$ cat config.mk
export PLATFORM = ihp-sg13g2
export DESIGN_NAME = prog_clock_divider
export DESIGN_NICKNAME = d
export VERILOG_FILES = /design/src/rtl/prog_clkdiv_pkg.sv /design/src/rtl/prog_clock_divider_channel.sv /design/src/rtl/prog_clock_divider.sv
export SDC_FILE = /design/constraint.sdc
export NUM_CORES = 1
export LEC_CHECK = 0
export ABC_AREA = 1
export ABC_CLOCK_PERIOD_IN_PS = 7950
export BUFFER_PORTS_ARGS = -buffer_cell sg13g2_buf_1
export CAP_MARGIN = 20
export CELL_PAD_IN_SITES_DETAIL_PLACEMENT = 0
export CELL_PAD_IN_SITES_GLOBAL_PLACEMENT = 1
export CORE_MARGIN = 20
export CORE_UTILIZATION = 46
export CTS_BUF_LIST = sg13g2_buf_2 sg13g2_buf_4 sg13g2_buf_8
export CTS_CLUSTER_SIZE = 4
export DETAILED_ROUTE_END_ITERATION = 10
export PLACE_DENSITY = 0.88
export SLEW_MARGIN = 20
export SYNTH_ARGS = -nofsm -noshare
export SYNTH_HDL_FRONTEND = slang
export SYNTH_SLANG_ARGS = --single-unit
$ cat constraint.sdc
create_clock -name clk -period 7.95 [get_ports clk]
set_input_delay 1.1925 -clock clk [delete_from_list [all_inputs] [get_ports clk]]
set_output_delay 1.1925 -clock clk [all_outputs]
set_load 0.02 [all_outputs]
$ cat src/rtl/prog_clkdiv_pkg.sv
// Shared constants for the programmable clock divider.
//   CH_IDX_W  : width of the channel index used by the configuration port.
//   DIV_CLAMP : smallest usable divisor; a programmed divisor below it
//               (i.e. zero) behaves as this value.
package prog_clkdiv_pkg;
  localparam int CH_IDX_W  = 4;
  localparam int DIV_CLAMP = 1;
endpackage

$ cat src/rtl/prog_clock_divider_channel.sv
// One divider channel: counts enabled cycles up to the terminal count of its
// active divisor, emitting a one-cycle tick and toggling a 50% square wave
// at each terminal count. A newly written divisor waits in a pending slot
// and is swapped in only at a period boundary so sclk never glitches.
// Ports:
//   clk, reset   : system clock, asynchronous active-high reset
//   en           : run enable for this channel
//   sync_clr     : phase-align strobe shared by all channels
//   wr, wr_div   : divisor write strobe (already decoded) and value
//   sclk, tick   : registered square wave and terminal-count strobe
//   pending      : a written divisor has not yet been applied
module clkdiv_channel
  import prog_clkdiv_pkg::*;
#(
  parameter int CNT_W       = 32,
  parameter int DEFAULT_DIV = 50000000
) (
  input  logic             clk,
  input  logic             reset,
  input  logic             en,
  input  logic             sync_clr,
  input  logic             wr,
  input  logic [CNT_W-1:0] wr_div,
  output logic             sclk,
  output logic             tick,
  output logic             pending
);

  localparam logic [CNT_W-1:0] DIV_RST   = CNT_W'(DEFAULT_DIV);
  localparam logic [CNT_W-1:0] DIV_MIN_W = CNT_W'(DIV_CLAMP);

  logic [CNT_W-1:0] cnt_q, cnt_d;
  logic [CNT_W-1:0] div_act_q, div_act_d;
  logic [CNT_W-1:0] div_pend_q, div_pend_d;
  logic             pend_q, pend_d;
  logic             sclk_q, sclk_d;
  logic             tick_q, tick_d;

  logic [CNT_W-1:0] div_eff;
  logic [CNT_W-1:0] term;
  logic             apply;

  always_comb begin
    cnt_d      = cnt_q;
    div_act_d  = div_act_q;
    div_pend_d = div_pend_q;
    pend_d     = pend_q;
    sclk_d     = sclk_q;
    tick_d     = 1'b0;
    apply      = 1'b0;

    // A zero divisor is clamped so that terminal count never underflows.
    div_eff = (div_act_q < DIV_MIN_W) ? DIV_MIN_W : div_act_q;
    term    = div_eff - DIV_MIN_W;

    if (sync_clr || !en) begin
      // Both park the channel at the start of a period, which is also a
      // safe moment to swap in a waiting divisor.
      cnt_d  = '0;
      sclk_d = 1'b0;
      apply  = pend_q;
    end else if (cnt_q == term) begin
      cnt_d  = '0;
      tick_d = 1'b1;
      sclk_d = ~sclk_q;
      apply  = pend_q;
    end else begin
      cnt_d = cnt_q + 1'b1;
    end

    if (apply) begin
      div_act_d = div_pend_q;
      pend_d    = 1'b0;
    end

    // A write in the same cycle as an application lands after it, so the
    // new value stays pending for the next boundary.
    if (wr) begin
      div_pend_d = wr_div;
      pend_d     = 1'b1;
    end
  end

  always_ff @(posedge clk or posedge reset) begin
    if (reset) begin
      cnt_q      <= '0;
      div_act_q  <= DIV_RST;
      div_pend_q <= DIV_RST;
      pend_q     <= 1'b0;
      sclk_q     <= 1'b0;
      tick_q     <= 1'b0;
    end else begin
      cnt_q      <= cnt_d;
      div_act_q  <= div_act_d;
      div_pend_q <= div_pend_d;
      pend_q     <= pend_d;
      sclk_q     <= sclk_d;
      tick_q     <= tick_d;
    end
  end

  assign sclk    = sclk_q;
  assign tick    = tick_q;
  assign pending = pend_q;

endmodule

$ cat src/rtl/prog_clock_divider.sv
// Programmable multi-channel clock divider. Instantiates NUM_CH independent
// divider channels and routes the divisor write strobe to the addressed
// channel; writes to indices at or beyond NUM_CH are dropped.
// Ports:
//   clk, reset    : system clock, asynchronous active-high reset
//   ch_en         : per-channel run enable
//   sync_clr      : restart all channels at phase zero
//   cfg_wr        : divisor write strobe (one cycle)
//   cfg_ch        : channel index for cfg_wr
//   cfg_div       : divisor value for cfg_wr
//   sclk          : per-channel square wave, period 2*div
//   tick          : per-channel one-cycle strobe, once every div cycles
//   cfg_pending   : per-channel written divisor not yet applied
module prog_clock_divider
  import prog_clkdiv_pkg::*;
#(
  parameter int NUM_CH      = 4,
  parameter int CNT_W       = 32,
  parameter int DEFAULT_DIV = 50000000
) (
  input  logic                clk,
  input  logic                reset,
  input  logic [NUM_CH-1:0]   ch_en,
  input  logic                sync_clr,
  input  logic                cfg_wr,
  input  logic [CH_IDX_W-1:0] cfg_ch,
  input  logic [CNT_W-1:0]    cfg_div,
  output logic [NUM_CH-1:0]   sclk,
  output logic [NUM_CH-1:0]   tick,
  output logic [NUM_CH-1:0]   cfg_pending
);

  for (genvar i = 0; i < NUM_CH; i++) begin : g_ch
    logic wr_sel;
    assign wr_sel = cfg_wr && (cfg_ch == CH_IDX_W'(i));

    clkdiv_channel #(
      .CNT_W       (CNT_W),
      .DEFAULT_DIV (DEFAULT_DIV)
    ) u_ch (
      .clk      (clk),
      .reset    (reset),
      .en       (ch_en[i]),
      .sync_clr (sync_clr),
      .wr       (wr_sel),
      .wr_div   (cfg_div),
      .sclk     (sclk[i]),
      .tick     (tick[i]),
      .pending  (cfg_pending[i])
    );
  end

endmodule

==> Word level (Yosys, flattened, before mapping) <==
Cells that the tools add are included.
{ "word_totals": {"ff_bits": 396, "in_bits": 44, "out_inout_bits": 12, "word_cells": 112} }
{ "classes": {"addsub": 8, "order_cmp": 4, "eq_ne": 7, "muxes": 44, "n_bitwise": 4, "n_reduce_logical": 21} }
{ "op_table": {"columns": ["operator", "count"], "rows": [
  ["2-to-1 mux 32 bit", 12],
  ["adder 32 x 1 -> 32 bit, second input constant", 4],
  ["equality test 32 bit", 4],
  ["less-than comparator 32 x 1 -> 1 bit, second input constant", 4],
  ["subtractor 32 x 1 -> 32 bit, second input constant", 4],
  ["2-to-1 mux 1 bit", 32],
  ["nonzero test 2 bit", 8],
  ["equality test 4 x 2 -> 1 bit, second input constant", 2],
  ["equality test 4 x 1 -> 1 bit, second input constant", 1],
  ["logical AND 1 bit", 4],
  ["logical NOT 1 bit", 4],
  ["logical NOT 4 bit", 1],
  ["logical OR 1 bit", 4],
  ["NOT 1 bit", 4]
]} }

==> Longest topological paths before layout <==
Gate-level depths: netlist (run 1).
{ "depth": {"ltp_word": 8, "depth_mapped": 44, "mapped_depth_nobuf": 43} }

==> By module <==
From an unflattened synthesis (run 1), not the netlist that was laid out.
{ "hier_totals": {"cells_unflattened": 2407, "hier_area_um2": 38588.7} }
{ "modules_own_cells": {"columns": ["module", "instances", "cells_per_inst", "area_each_um2", "seq_area_each_um2"], "rows": [
  ["clkdiv_channel", 4, 599, 9625.4, 4849.9],
  ["prog_clock_divider", 1, 11, 87.1, 0.0]
]} }

==> Worst setup path before layout (run 1) <==
Ideal clock, no wire load.
{ "synth_path": {"kind": "register to register", "from": "register g_ch[3].u_ch.div_act_q[4]", "to": "register g_ch[3].u_ch.div_act_q[1]", "setup_ns": 0.118, "arrival_ns": 2.862, "required_ns": 7.832, "slack_ns": 4.970, "stages_incl_launch_ff": 36, "path_buffers": 8, "synth_period_minus_slack_ns": 2.980, "path_cell_list": "dfrbpq_1 buf_8 nand2b_1 nor2_2 nand2_2 nor2_2 nand2_2 nand4_1 buf_2 nor3_2 nand4_1 buf_4 nor3_2 nand4_1 buf_4 nor3_2 nand4_1 buf_4 nor3_2 nand3_1 nor2_2 nand2_1 nand2_1 xnor2_1 nand2_1 nor2_2 nand2_1 nor2_2 nand2_2 nand2_2 buf_8 nand2_2 buf_8 buf_8 nand2_2 nand2_2"} }
{ "synth_between": {"elab_chain_len": 6} }
{ "synth_lines": {"columns": ["item", "line", "text"], "rows": [
  ["start, declared", "prog_clock_divider_channel.sv:33", "logic [CNT_W-1:0] div_act_q, div_act_d;"],
  ["start signal, assigned", "prog_clock_divider_channel.sv:94", "div_act_q <= div_act_d;"],
  ["less-than comparator 32 x 1 -> 1 bit", "prog_clock_divider_channel.sv:53", "div_eff = (div_act_q < DIV_MIN_W) ? DIV_MIN_W : div_act_q;"],
  ["2-to-1 mux 32 bit *", "prog_clock_divider_channel.sv:53", null],
  ["subtractor 32 x 1 -> 32 bit *", "prog_clock_divider_channel.sv:54", "term = div_eff - DIV_MIN_W;"],
  ["equality test 32 bit *", "prog_clock_divider_channel.sv:62", "end else if (cnt_q == term) begin"],
  ["2-to-1 mux 1 bit *", "prog_clock_divider_channel.sv:62", null],
  ["2-to-1 mux 1 bit *", "prog_clock_divider_channel.sv:56", "if (sync_clr || !en) begin"]
]} }
Mark *: on every way between the ends. The rest lies on a longest branch, timed or not.
A chain may end at the register's enable or synchronous reset.

==> Worst setup path after layout (run 1) <==
{ "layout_path": {"from": "register g_ch[3].u_ch.div_act_q[11]", "to": "register g_ch[3].u_ch.cnt_q[3]"} }
{ "layout_between": {"elab_chain_len": 6} }
{ "layout_lines": {"columns": ["item", "line", "text"], "rows": [
  ["less-than comparator 32 x 1 -> 1 bit", "prog_clock_divider_channel.sv:53", null],
  ["2-to-1 mux 32 bit *", "prog_clock_divider_channel.sv:53", null],
  ["subtractor 32 x 1 -> 32 bit *", "prog_clock_divider_channel.sv:54", null],
  ["equality test 32 bit *", "prog_clock_divider_channel.sv:62", null],
  ["2-to-1 mux 32 bit *", "prog_clock_divider_channel.sv:62", null],
  ["2-to-1 mux 32 bit *", "prog_clock_divider_channel.sv:56", null],
  ["named net g_ch[3].u_ch.cnt_d[3]", "prog_clock_divider_channel.sv:32", "logic [CNT_W-1:0] cnt_q, cnt_d;"],
  ["end signal, assigned", "prog_clock_divider_channel.sv:93", "cnt_q <= cnt_d;"],
  ["end, declared", "prog_clock_divider_channel.sv:32", null]
]} }
The timed path passes the listed nets; every way through them passes the cells marked *.

==> out/qor.yml, run 1 <==
status:
  status: "complete, but fails checks"
  violations: "fanout limit"
synth:
  ys_seq_area_share_pct: 48.31
  synth_seq_cells: 396
  yosysTopAreaCell: "dfrbpq_1"
  synth_area_per_cell_sq_um: 15.44
  synth_compound_area_share_pct: 4.139
  synth_area_sq_um: 40150
  synthTopCellsByArea: "dfrbpq_1 48%, nand2_1 9.2%, nand2_2 5.0%, nand3_1 4.6%, xnor2_1 4.3%"
  synth-simple-area-share_pct: 31.71
  yosysUniqueCellTypes: 34
  ys.warnings.count: 1
  ys.flop_type: "dfrbpq_1"
  synth_comb_area_leader: "simple AND/OR/NAND/NOR gates"
  synth_top_area_share_pct: 48.31
  synthMuxAreaShare_pct: 0
  syn_inst: 2600
  synth_xor_area_share_pct: 4.988
  synthesis.nets: 2644
global_routing:
  first_global_vias: 16790
  grt_overflow: 0
  groute.usage.overall_pct: 8.077
  grt_max_degree: 17
  antenna_found_initial: 0
  grt_pass1_wl_microns: 110000
clock_network:
  cts.sinks: 396
  post-cts-setup-buffer-count: 0
  h-tree-depth: 4
  postCtsHoldBufs: 0
  clkTransAtPathRegs_ps: 20
  clockRootBuffer: "buf_8"
  cts_buffers: 116
  post_cts_resized: 0
  cts_tree: "built"
  clk_path_buf_depth: 3
  clk_latency_ps: 360
critical_path:
  start_kind: "register"
  critPathArrivalTime_ps: 4480
  slowest_stage: "nand4_1"
  crit_type: "reg2reg"
  cp.required_ps: 8180
  r2r_start: "g_ch[3].u_ch.div_act_q[11]"
  critical_path.max_fanout: 8
  r2r_slack_ps: 3700
  rr_worst_depth: 29
  critPathMaxStageDelay_ps: 320
  rr_endpoint: "g_ch[3].u_ch.cnt_q[3]"
  cp-end-kind: "register"
routing:
  vias: 16750
  wl_per_cell_microns: 24.96
  drtIter0Drc: 740
  final_antenna_net_count: 0
  drc: 0
  via_per_inst: 6.037
  routed_wl_microns: 69230
  dr.pass1.iters: 5
floorplanning:
  taps: 0
  fp.dieH_microns: 335.5
  die_area_sq_um: 112500
  design.portCount: 56
  start_util_pct: 46.73
  die_x_microns: 335.5
  rows: 77
  coreArea_sq_um: 85920
placed_design:
  place.gp.congestion: 0.4785
  portBuffers: 55
  place_inst: 2645
  dp_hpwl_microns: 53690
min_path:
  worstHoldEndpoint: "g_ch[1].u_ch.sclk"
  worstHoldPathType: "reg2reg"
  min_path_cells: 1
  worstHoldStart: "g_ch[1].u_ch.sclk"
sta:
  drv_fanout: 1
  tns_ps: 0
  hold_violations: 0
  slew_violations: 0
  max_slew_margin_pct: 80.78
  period_share_pct: 53.40
  period_needed_ps: 4245
  rsz0062_at_grt: "false"
  worst_pin_slew_ps: 481.8
  skew_ps: 10.21
  max_freq_ghz: 0.2356
  finalSetupViolCount: 0
power:
  pwr_density_cell_nw_per_um2: 136.8
  ir_drop_v: 0.004564
  clkPwrFrac_pct: 31.5
  p_int_uw: 4551
  combPwrFrac_pct: 11.7
  sequentialPowerShare_pct: 56.8
  p_sw_share_pct: 20.74
  p_switching_uw: 1192
  p_leak_uw: 2.967
finish:
  post-route-util_pct: 48.87
  synthToLayoutAreaGrowth_pct: 4.577
  final_cells: 2774
  diodes: 0
  layout_commonest_cell: "nand2_1"
  drive_above_1_share_pct: 16.62
  layout.nets: 2807
  mostFrequentLayoutCells: "511 x nand2_1, 396 x dfrbpq_1, 232 x buf_1"
flow_run:
  maxCapViolCount: 0
==> routing by layer <==
layer | part of all wire (%) | vias up | routed length, microns | track usage, %
Metal1 | - | 8857 | - | -
Metal2 | 55 | 7625 | 38330 | 20.97
Metal3 | 42 | 266 | 28940 | 12.22
Metal4 | 2.8 | 0 | 1957 | 0.01891
Metal5 | 0 | - | 0 | 0
==> worst max-delay path: cells and delay by family (launching register included) <==
family                 cells  cell delay [ps]
buffers and inverters      5              810
flip-flops                 1              210
AND/OR/NAND/NOR           24             3120
==> metrics by stage <==
step	hold slack (ps)	setup slack, ps	power [uW]	area, sq um
floorplan	257.7	3193	3915	40160
global placement	269.0	3920	3925	38950
detailed placement	275.5	3766	3952	38950
CTS	283.7	3751	5753	41990
global route	295.8	3225	5953	41990
finish	281.4	3705	5746	41990
==> state kept, by name, indices dropped and copies added, names as in the netlist <==
register	flops
g_ch.u_ch.pending	4
g_ch.u_ch.sclk	4
g_ch.u_ch.div_act_q	128
g_ch.u_ch.cnt_q	128
g_ch.u_ch.tick	4
g_ch.u_ch.div_pend_q	128
==> cell type report <==
type,instances,area (sq um)
fill,4943,43930
sequential,396,19400
multi-input combinational,1765,16400
clock buffer,129,3043
timing repair buffer,232,1684
inverter,252,1468
==> power by group through the flow <==
stage | clock [uW] | sequential [uW] | combinational [uW]
2_1_floorplan | 0 | 3210 | 704
3_3_place_gp | 0 | 3280 | 649
3_5_place_dp | 0 | 3280 | 669
4_1_cts | 1810 | 3260 | 673
5_1_grt | 1900 | 3290 | 759
6_report | 1810 | 3260 | 674
==> worst max path at each step <==
stage	from	end	cells after the start
6_report	g_ch[3].u_ch.div_act_q[11]	g_ch[3].u_ch.cnt_q[3]	29
3_5_place_dp	g_ch[3].u_ch.div_act_q[4]	g_ch[3].u_ch.cnt_q[3]	28
2_1_floorplan	reset	g_ch[0].u_ch.cnt_q[0]	1
5_1_grt	g_ch[3].u_ch.div_act_q[1]	g_ch[3].u_ch.cnt_q[1]	29
3_3_place_gp	g_ch[3].u_ch.div_act_q[1]	g_ch[3].u_ch.cnt_q[3]	30
4_1_cts	g_ch[3].u_ch.div_act_q[4]	g_ch[3].u_ch.cnt_q[3]	28
==> logic make-up after synthesis <==
family,Yosys count
and+or+nand+nor,1446
buffers and inverters,439
xor gates and xnor gates,138
DFF,396
AOI/OAI and AO/OA,181
==> cell usage after synthesis, types with 9 or more instances <==
cell type / count
nand2b_1: 27
buf_1: 65
inv_1: 212
nor2b_2: 9
nor2b_1: 16
inv_2: 34
buf_16: 15
o21ai_1: 148
nand3_1: 203
buf_2: 31
a21oi_1: 27
dfrbpq_1: 396
buf_4: 37
nor2_1: 205
buf_8: 39
xnor2_1: 120
nand4_1: 34
nor3_2: 39
nand3b_1: 11
nand2_1: 511
nand2_2: 186
xor2_1: 18
nor2_2: 54
nor3_1: 131
Power figures use the tool's default switching activity.
==> run 2, diff against run 1 <==
--- a/config.mk
+++ b/config.mk
@@ -6,17 +6,17 @@
 export NUM_CORES = 1
 export LEC_CHECK = 0
 export ABC_AREA = 1
-export ABC_CLOCK_PERIOD_IN_PS = 7950
+export ABC_CLOCK_PERIOD_IN_PS = 4200
 export BUFFER_PORTS_ARGS = -buffer_cell sg13g2_buf_1
 export CAP_MARGIN = 20
 export CELL_PAD_IN_SITES_DETAIL_PLACEMENT = 0
 export CELL_PAD_IN_SITES_GLOBAL_PLACEMENT = 1
 export CORE_MARGIN = 20
-export CORE_UTILIZATION = 46
+export CORE_UTILIZATION = 51
 export CTS_BUF_LIST = sg13g2_buf_2 sg13g2_buf_4 sg13g2_buf_8
 export CTS_CLUSTER_SIZE = 4
 export DETAILED_ROUTE_END_ITERATION = 10
-export PLACE_DENSITY = 0.88
+export PLACE_DENSITY = 0.92
 export SLEW_MARGIN = 20
 export SYNTH_ARGS = -nofsm -noshare
 export SYNTH_HDL_FRONTEND = slang
==> constraint.sdc (replaced) <==
create_clock -name clk -period 4.2 [get_ports clk]
set_input_delay 0.63 -clock clk [delete_from_list [all_inputs] [get_ports clk]]
set_output_delay 0.63 -clock clk [all_outputs]
set_load 0.02 [all_outputs]
==> out/qor.yml, run 2 (synthesized netlist as in run 1, its figures left out) <==
status:
  status: "complete, but fails checks"  # unchanged
  violations: "fanout limit"  # unchanged
sta:
  slew_violations: 0  # unchanged
  hold_violations: 0  # unchanged
  max_slew_margin_pct: 85.17  # was 80.78%
  period_needed_ps: 3778  # was 4245 ps
  worst_slack_ps: 421.5  # was 3705 ps
  tns_ps: 0  # unchanged
  max_freq_ghz: 0.2647  # was 0.2356 GHz
  finalSetupViolCount: 0  # unchanged
  skew_ps: 8.748  # was 10.21 ps
  worst_pin_slew_ps: 371.9  # was 481.8 ps
  period_share_pct: 89.96  # was 53.40%
  rsz0062_at_grt: "false"  # unchanged
  drv_fanout: 1  # unchanged
power:
  pwr_density_cell_nw_per_um2: 258.1  # was 136.8 nW/um^2
  ir_drop_v: 0.004757  # was 0.004564 V
  p_leak_uw: 2.429  # was 2.967 uW
global_routing:
  grt_overflow: 0  # unchanged
  grt_max_degree: 17  # unchanged
  antenna_found_initial: 0  # unchanged
  first_global_vias: 17210  # was 16790
  grt_pass1_wl_microns: 110800  # was 110000 microns
  groute.usage.overall_pct: 8.894  # was 8.077%
clock_network:
  clkTransAtPathRegs_ps: 20  # about the same
  clk_latency_ps: 360  # about the same
  clockRootBuffer: "buf_8"  # unchanged
  h-tree-depth: 4  # unchanged
  clk_path_buf_depth: 3  # unchanged
  cts_tree: "built"  # unchanged
  cts_buffers: 116  # unchanged
  cts.sinks: 396  # unchanged
  postCtsHoldBufs: 0  # unchanged
routing:
  drtIter0Drc: 718  # was 740
  vias: 16910  # was 16750
  wl_per_cell_microns: 24.73  # was 24.96 microns
  via_per_inst: 6.049  # was 6.037
  drc: 0  # unchanged
  routed_wl_microns: 69140  # was 69230 microns
  dr.pass1.iters: 4  # was 5
  final_antenna_net_count: 0  # unchanged
finish:
  drive_above_1_share_pct: 17.06  # was 16.62%
  synthToLayoutAreaGrowth_pct: 5.111  # was 4.577%
  biggestRegsByFlops: "g_ch.u_ch.cnt_q (128), g_ch.u_ch.div_act_q (128), g_ch.u_ch.div_pend_q (128)"  # unchanged
  layout.nets: 2829  # was 2807
  mostFrequentLayoutCells: "511 x nand2_1, 396 x dfrbpq_1, 239 x buf_1"  # was 511 x nand2_1, 396 x dfrbpq_1, 232 x buf_1
  diodes: 0  # unchanged
  layout_commonest_cell: "nand2_1"  # unchanged
critical_path:
  critPathMaxStageDelay_ps: 240  # was 320 ps
  worst_path_most_repeated_cell: "nand2_2"
  critPathArrivalTime_ps: 4010  # was 4480 ps
  cp_top_family: "simple AND/OR/NAND/NOR gates"  # unchanged
  crit_buf_inv: 5  # unchanged
  cp-end-kind: "register"  # unchanged
  slowest_stage: "dfrbpq_1"  # was nand4_1
  crit_type: "reg2reg"  # unchanged
  start_kind: "register"  # unchanged
  cp.required_ps: 4430  # was 8180 ps
  critical_path.max_fanout: 8  # unchanged
placed_design:
  dp_hpwl_microns: 53740  # was 53690 microns
  place.gp.congestion: 0.4890  # was 0.4785
  place_ws_ps: 176.6  # was 3766 ps
  portBuffers: 55  # unchanged
floorplanning:
  coreArea_sq_um: 77350  # was 85920 sq um
  die_area_sq_um: 102800  # was 112500 sq um
  fp.dieH_microns: 320.6  # was 335.5 microns
  start_util_pct: 51.91  # was 46.73%
  taps: 0  # unchanged
  die_x_microns: 320.6  # was 335.5 microns
  rows: 73  # was 77
  design.portCount: 56  # unchanged
flow_run:
  maxCapViolCount: 0  # unchanged
min_path:
  worstHoldPathType: "reg2reg"  # unchanged
run 2: cell types whose count changed in the layout (fill, tap and decap cells not counted), sizes merged:
cell | previous run | this run
buf | 361 | 383
run 2: where the power goes:
part,switching [uW],internal [uW],total [uW]
Combinational,735,548,1280
Clock,1170,2240,3410
Sequential,364,5840,6200
Total,2270,8620,10900
run 2: routing by layer:
metal / GRT usage, % / wire (microns) / vias up
Metal2: 22.12 / 36890 / 7652
Metal1: - / - / 8916
Metal4: 0.2749 / 2252 / 7
Metal5: 0 / 39 / -
Metal3: 14.04 / 29960 / 338
run 2: metrics by stage:
step | util [%] | hold slack, ps | cell area, sq um | power (uW) | std cells
after floorplan | - | 257.7 | 40160 | 7410 | 2600
after global placement | 50.52 | 268.2 | 39080 | 7443 | 2658
final | 54.56 | 281.2 | 42210 | 10890 | 2796
after CTS | 54.46 | 282.8 | 42130 | 10890 | 2788
after global routing | 54.56 | 297.7 | 42210 | 11270 | 2796
after detailed placement | 50.53 | 277.3 | 39090 | 7498 | 2659
run 2: layout make-up:
cell class                 instances  area, sq um
fill                            4248        35140
multi-input combinational       1765        16410
clock buffer                     129         3043
sequential                       396        19400
inverter                         252         1468
timing repair buffer             254         1891
run 2: final timing paths:
check                           depth (start not counted)                        from                         end  slack (ps)
worst max-delay path                                   31  g_ch[1].u_ch.div_act_q[30]   g_ch[1].u_ch.div_act_q[5]         420
worst min-delay path                                    1           g_ch[3].u_ch.sclk           g_ch[3].u_ch.sclk         280
worst max register to register                         31  g_ch[1].u_ch.div_act_q[30]   g_ch[1].u_ch.div_act_q[5]         420
worst min register to register                          1           g_ch[3].u_ch.sclk           g_ch[3].u_ch.sclk         280
max in group asynchronous                               7                       reset  g_ch[2].u_ch.div_pend_q[2]        2520
min in group asynchronous                               3                       reset           g_ch[1].u_ch.tick         700
run 2: what timing repair did:
item	4_1_cts	5_1_grt
setup buffers	0	8
gates resized for setup	0	2
setup endpoints to repair	0	105
==> run 3, diff against run 2 <==
--- a/config.mk
+++ b/config.mk
@@ -11,7 +11,8 @@
 export CAP_MARGIN = 20
 export CELL_PAD_IN_SITES_DETAIL_PLACEMENT = 0
 export CELL_PAD_IN_SITES_GLOBAL_PLACEMENT = 1
-export CORE_MARGIN = 20
+export CORE_ASPECT_RATIO = 0.75
+export CORE_MARGIN = 35
 export CORE_UTILIZATION = 51
 export CTS_BUF_LIST = sg13g2_buf_2 sg13g2_buf_4 sg13g2_buf_8
 export CTS_CLUSTER_SIZE = 4
@@ -21,3 +22,4 @@
 export SYNTH_ARGS = -nofsm -noshare
 export SYNTH_HDL_FRONTEND = slang
 export SYNTH_SLANG_ARGS = --single-unit
+export TNS_END_PERCENT = 5
==> out/qor.yml, run 3 (synthesized netlist as in run 1, its figures left out) <==
status:
  status: "complete, but fails checks"  # unchanged
  violations: "fanout limit"  # unchanged
power:
  pwr_density_cell_nw_per_um2: 258.7  # was 258.1 nW/um^2
  total_power_uw: 10900  # was 10890 uW
  sequentialPowerShare_pct: 56.8  # was 56.9%
  p_sw_share_pct: 20.92  # was 20.82%
  combPwrFrac_pct: 11.9  # was 11.8%
  clkPwrFrac_pct: 31.3  # about the same
  p_int_uw: 8622  # about the same
  ir_drop_v: 0.003117  # was 0.004757 V
  p_leak_uw: 2.421  # was 2.429 uW
  p_switching_uw: 2281  # was 2267 uW
sta:
  slew_violations: 0  # unchanged
  max_slew_margin_pct: 85.13  # was 85.17%
  max_freq_ghz: 0.2624  # was 0.2647 GHz
  tns_ps: 0  # unchanged
  skew_ps: 13.98  # was 8.748 ps
  finalSetupViolCount: 0  # unchanged
  period_needed_ps: 3811  # was 3778 ps
  rsz0062_at_grt: "false"  # unchanged
  period_share_pct: 90.74  # was 89.96%
  drv_fanout: 1  # unchanged
  worst_pin_slew_ps: 372.9  # was 371.9 ps
  hold_violations: 0  # unchanged
  worst_slack_ps: 389.1  # was 421.5 ps
clock_network:
  h-tree-depth: 4  # unchanged
  cts_buffers: 116  # unchanged
  cts.sinks: 396  # unchanged
  clkTransAtPathRegs_ps: 30  # was 20 ps
  cts_tree: "built"  # unchanged
  clk_latency_ps: 360  # about the same
  postCtsHoldBufs: 0  # unchanged
  clockRootBuffer: "buf_8"  # unchanged
  clk_path_buf_depth: 3  # unchanged
finish:
  post-route-util_pct: 54.71  # was 54.56%
  synthToLayoutAreaGrowth_pct: 4.970  # was 5.111%
  num-fill-cells: 4150  # was 4248
  diodes: 0  # unchanged
  layout.nets: 2822  # was 2829
  drive_above_1_share_pct: 17.00  # was 17.06%
  layout_commonest_cell: "nand2_1"  # unchanged
  mostFrequentLayoutCells: "511 x nand2_1, 396 x dfrbpq_1, 235 x buf_1"  # was 511 x nand2_1, 396 x dfrbpq_1, 239 x buf_1
  biggestRegsByFlops: "g_ch.u_ch.cnt_q (128), g_ch.u_ch.div_act_q (128), g_ch.u_ch.div_pend_q (128)"  # unchanged
routing:
  drc: 0  # unchanged
  dr.pass1.iters: 5  # was 4
  routed_wl_microns: 71490  # was 69140 microns
  vias: 16910  # about the same
  drtIter0Drc: 927  # was 718
  wl_per_cell_microns: 25.63  # was 24.73 microns
  via_per_inst: 6.064  # was 6.049
  final_antenna_net_count: 0  # unchanged
critical_path:
  slowest_stage: "dfrbpq_1"  # unchanged
  start_kind: "register"  # unchanged
  crit_type: "reg2reg"  # unchanged
  cp_top_family: "simple AND/OR/NAND/NOR gates"  # unchanged
  critical_path.max_fanout: 7  # was 8
  crit_buf_inv: 2  # was 5
  cp-end-kind: "register"  # unchanged
  cp.required_ps: 4430  # about the same
  critPathArrivalTime_ps: 4040  # was 4010 ps
  worst_path_most_repeated_cell: "nand2_2"  # unchanged
  r2r_slack_ps: 390  # was 420 ps
  critPathMaxStageDelay_ps: 260  # was 240 ps
global_routing:
  grt_pass1_wl_microns: 113400  # was 110800 microns
  antenna_found_initial: 0  # unchanged
  grt_overflow: 0  # unchanged
  first_global_vias: 17150  # was 17210
  groute.usage.overall_pct: 7.522  # was 8.894%
  grt_max_degree: 17  # unchanged
floorplanning:
  rows: 63  # was 73
  die_area_sq_um: 123300  # was 102800 sq um
  design.portCount: 56  # unchanged
  taps: 0  # unchanged
  fp.dieH_microns: 313.0  # was 320.6 microns
  coreArea_sq_um: 77040  # was 77350 sq um
  start_util_pct: 52.12  # was 51.91%
  die_x_microns: 394.0  # was 320.6 microns
placed_design:
  place.gp.congestion: 0.4664  # was 0.4890
  dp_hpwl_microns: 54480  # was 53740 microns
  portBuffers: 55  # unchanged
  place_ws_ps: 222.3  # was 176.6 ps
min_path:
  worstHoldPathType: "reg2reg"  # unchanged
flow_run:
  maxCapViolCount: 0  # unchanged
## run 3: changes by cell type in the layout (fill, tap and decap cells not counted), sizes merged
| cell | previous run | this run |
|---|---|---|
| buf | 383 | 376 |
## run 3: power groups by stage
stage                     sequential [uW]  clock [uW]  combinational, uW
after global routing                 6240        3600               1460
final                                6190        3410               1300
after floorplan                      6080           0               1330
after CTS                            6190        3420               1290
after detailed placement             6220           0               1280
after global placement               6210           0               1220
## run 3: area by class of cell
| type | instances | area [sq um] | area share, % |
|---|---|---|---|
| sequential | 396 | 19400 | 46.02 |
| inverter | 252 | 1468 | 3.482 |
| clock buffer | 129 | 3043 | 7.219 |
| timing repair buffer | 247 | 1834 | 4.352 |
| multi-input combinational | 1765 | 16410 | 38.92 |
## run 3: through the flow
stage          instances  instance area (sq um)  hold slack, ps
2_1_floorplan       2600                  40160           257.7
3_3_place_gp        2654                  39040           267.2
3_5_place_dp        2654                  39040           279.9
4_1_cts             2783                  42080           281.6
5_1_grt             2789                  42150           295.0
6_report            2789                  42150           281.4
## run 3: layer usage
metal	GRT usage, %	wire, microns
Metal5	0	12
Metal4	0.02367	1696
Metal3	12.58	32740
Metal2	17.98	37040
## run 3: final timing paths
path | from | end | cells past startpoint
worst min-delay path | g_ch[3].u_ch.sclk | g_ch[3].u_ch.sclk | 1
worst max register to register | g_ch[3].u_ch.div_act_q[4] | g_ch[3].u_ch.div_act_q[23] | 28
max in group asynchronous | reset | g_ch[0].u_ch.cnt_q[18] | 6
worst min register to register | g_ch[3].u_ch.sclk | g_ch[3].u_ch.sclk | 1
worst max-delay path | g_ch[3].u_ch.div_act_q[4] | g_ch[3].u_ch.div_act_q[23] | 28
min in group asynchronous | reset | g_ch[1].u_ch.div_act_q[4] | 3
## run 3: timing repair
action                     CTS  global route
setup buffers                0             6
setup endpoints to repair    0           145
gates resized for setup      0             5
## run 3: worst register-to-register path, delay by kind of cell, from the launching register on
family | cells | stage delay [ps]
buffers and inverters | 2 | 350
flip-flops | 1 | 260
AND/OR/NAND/NOR | 26 | 3090
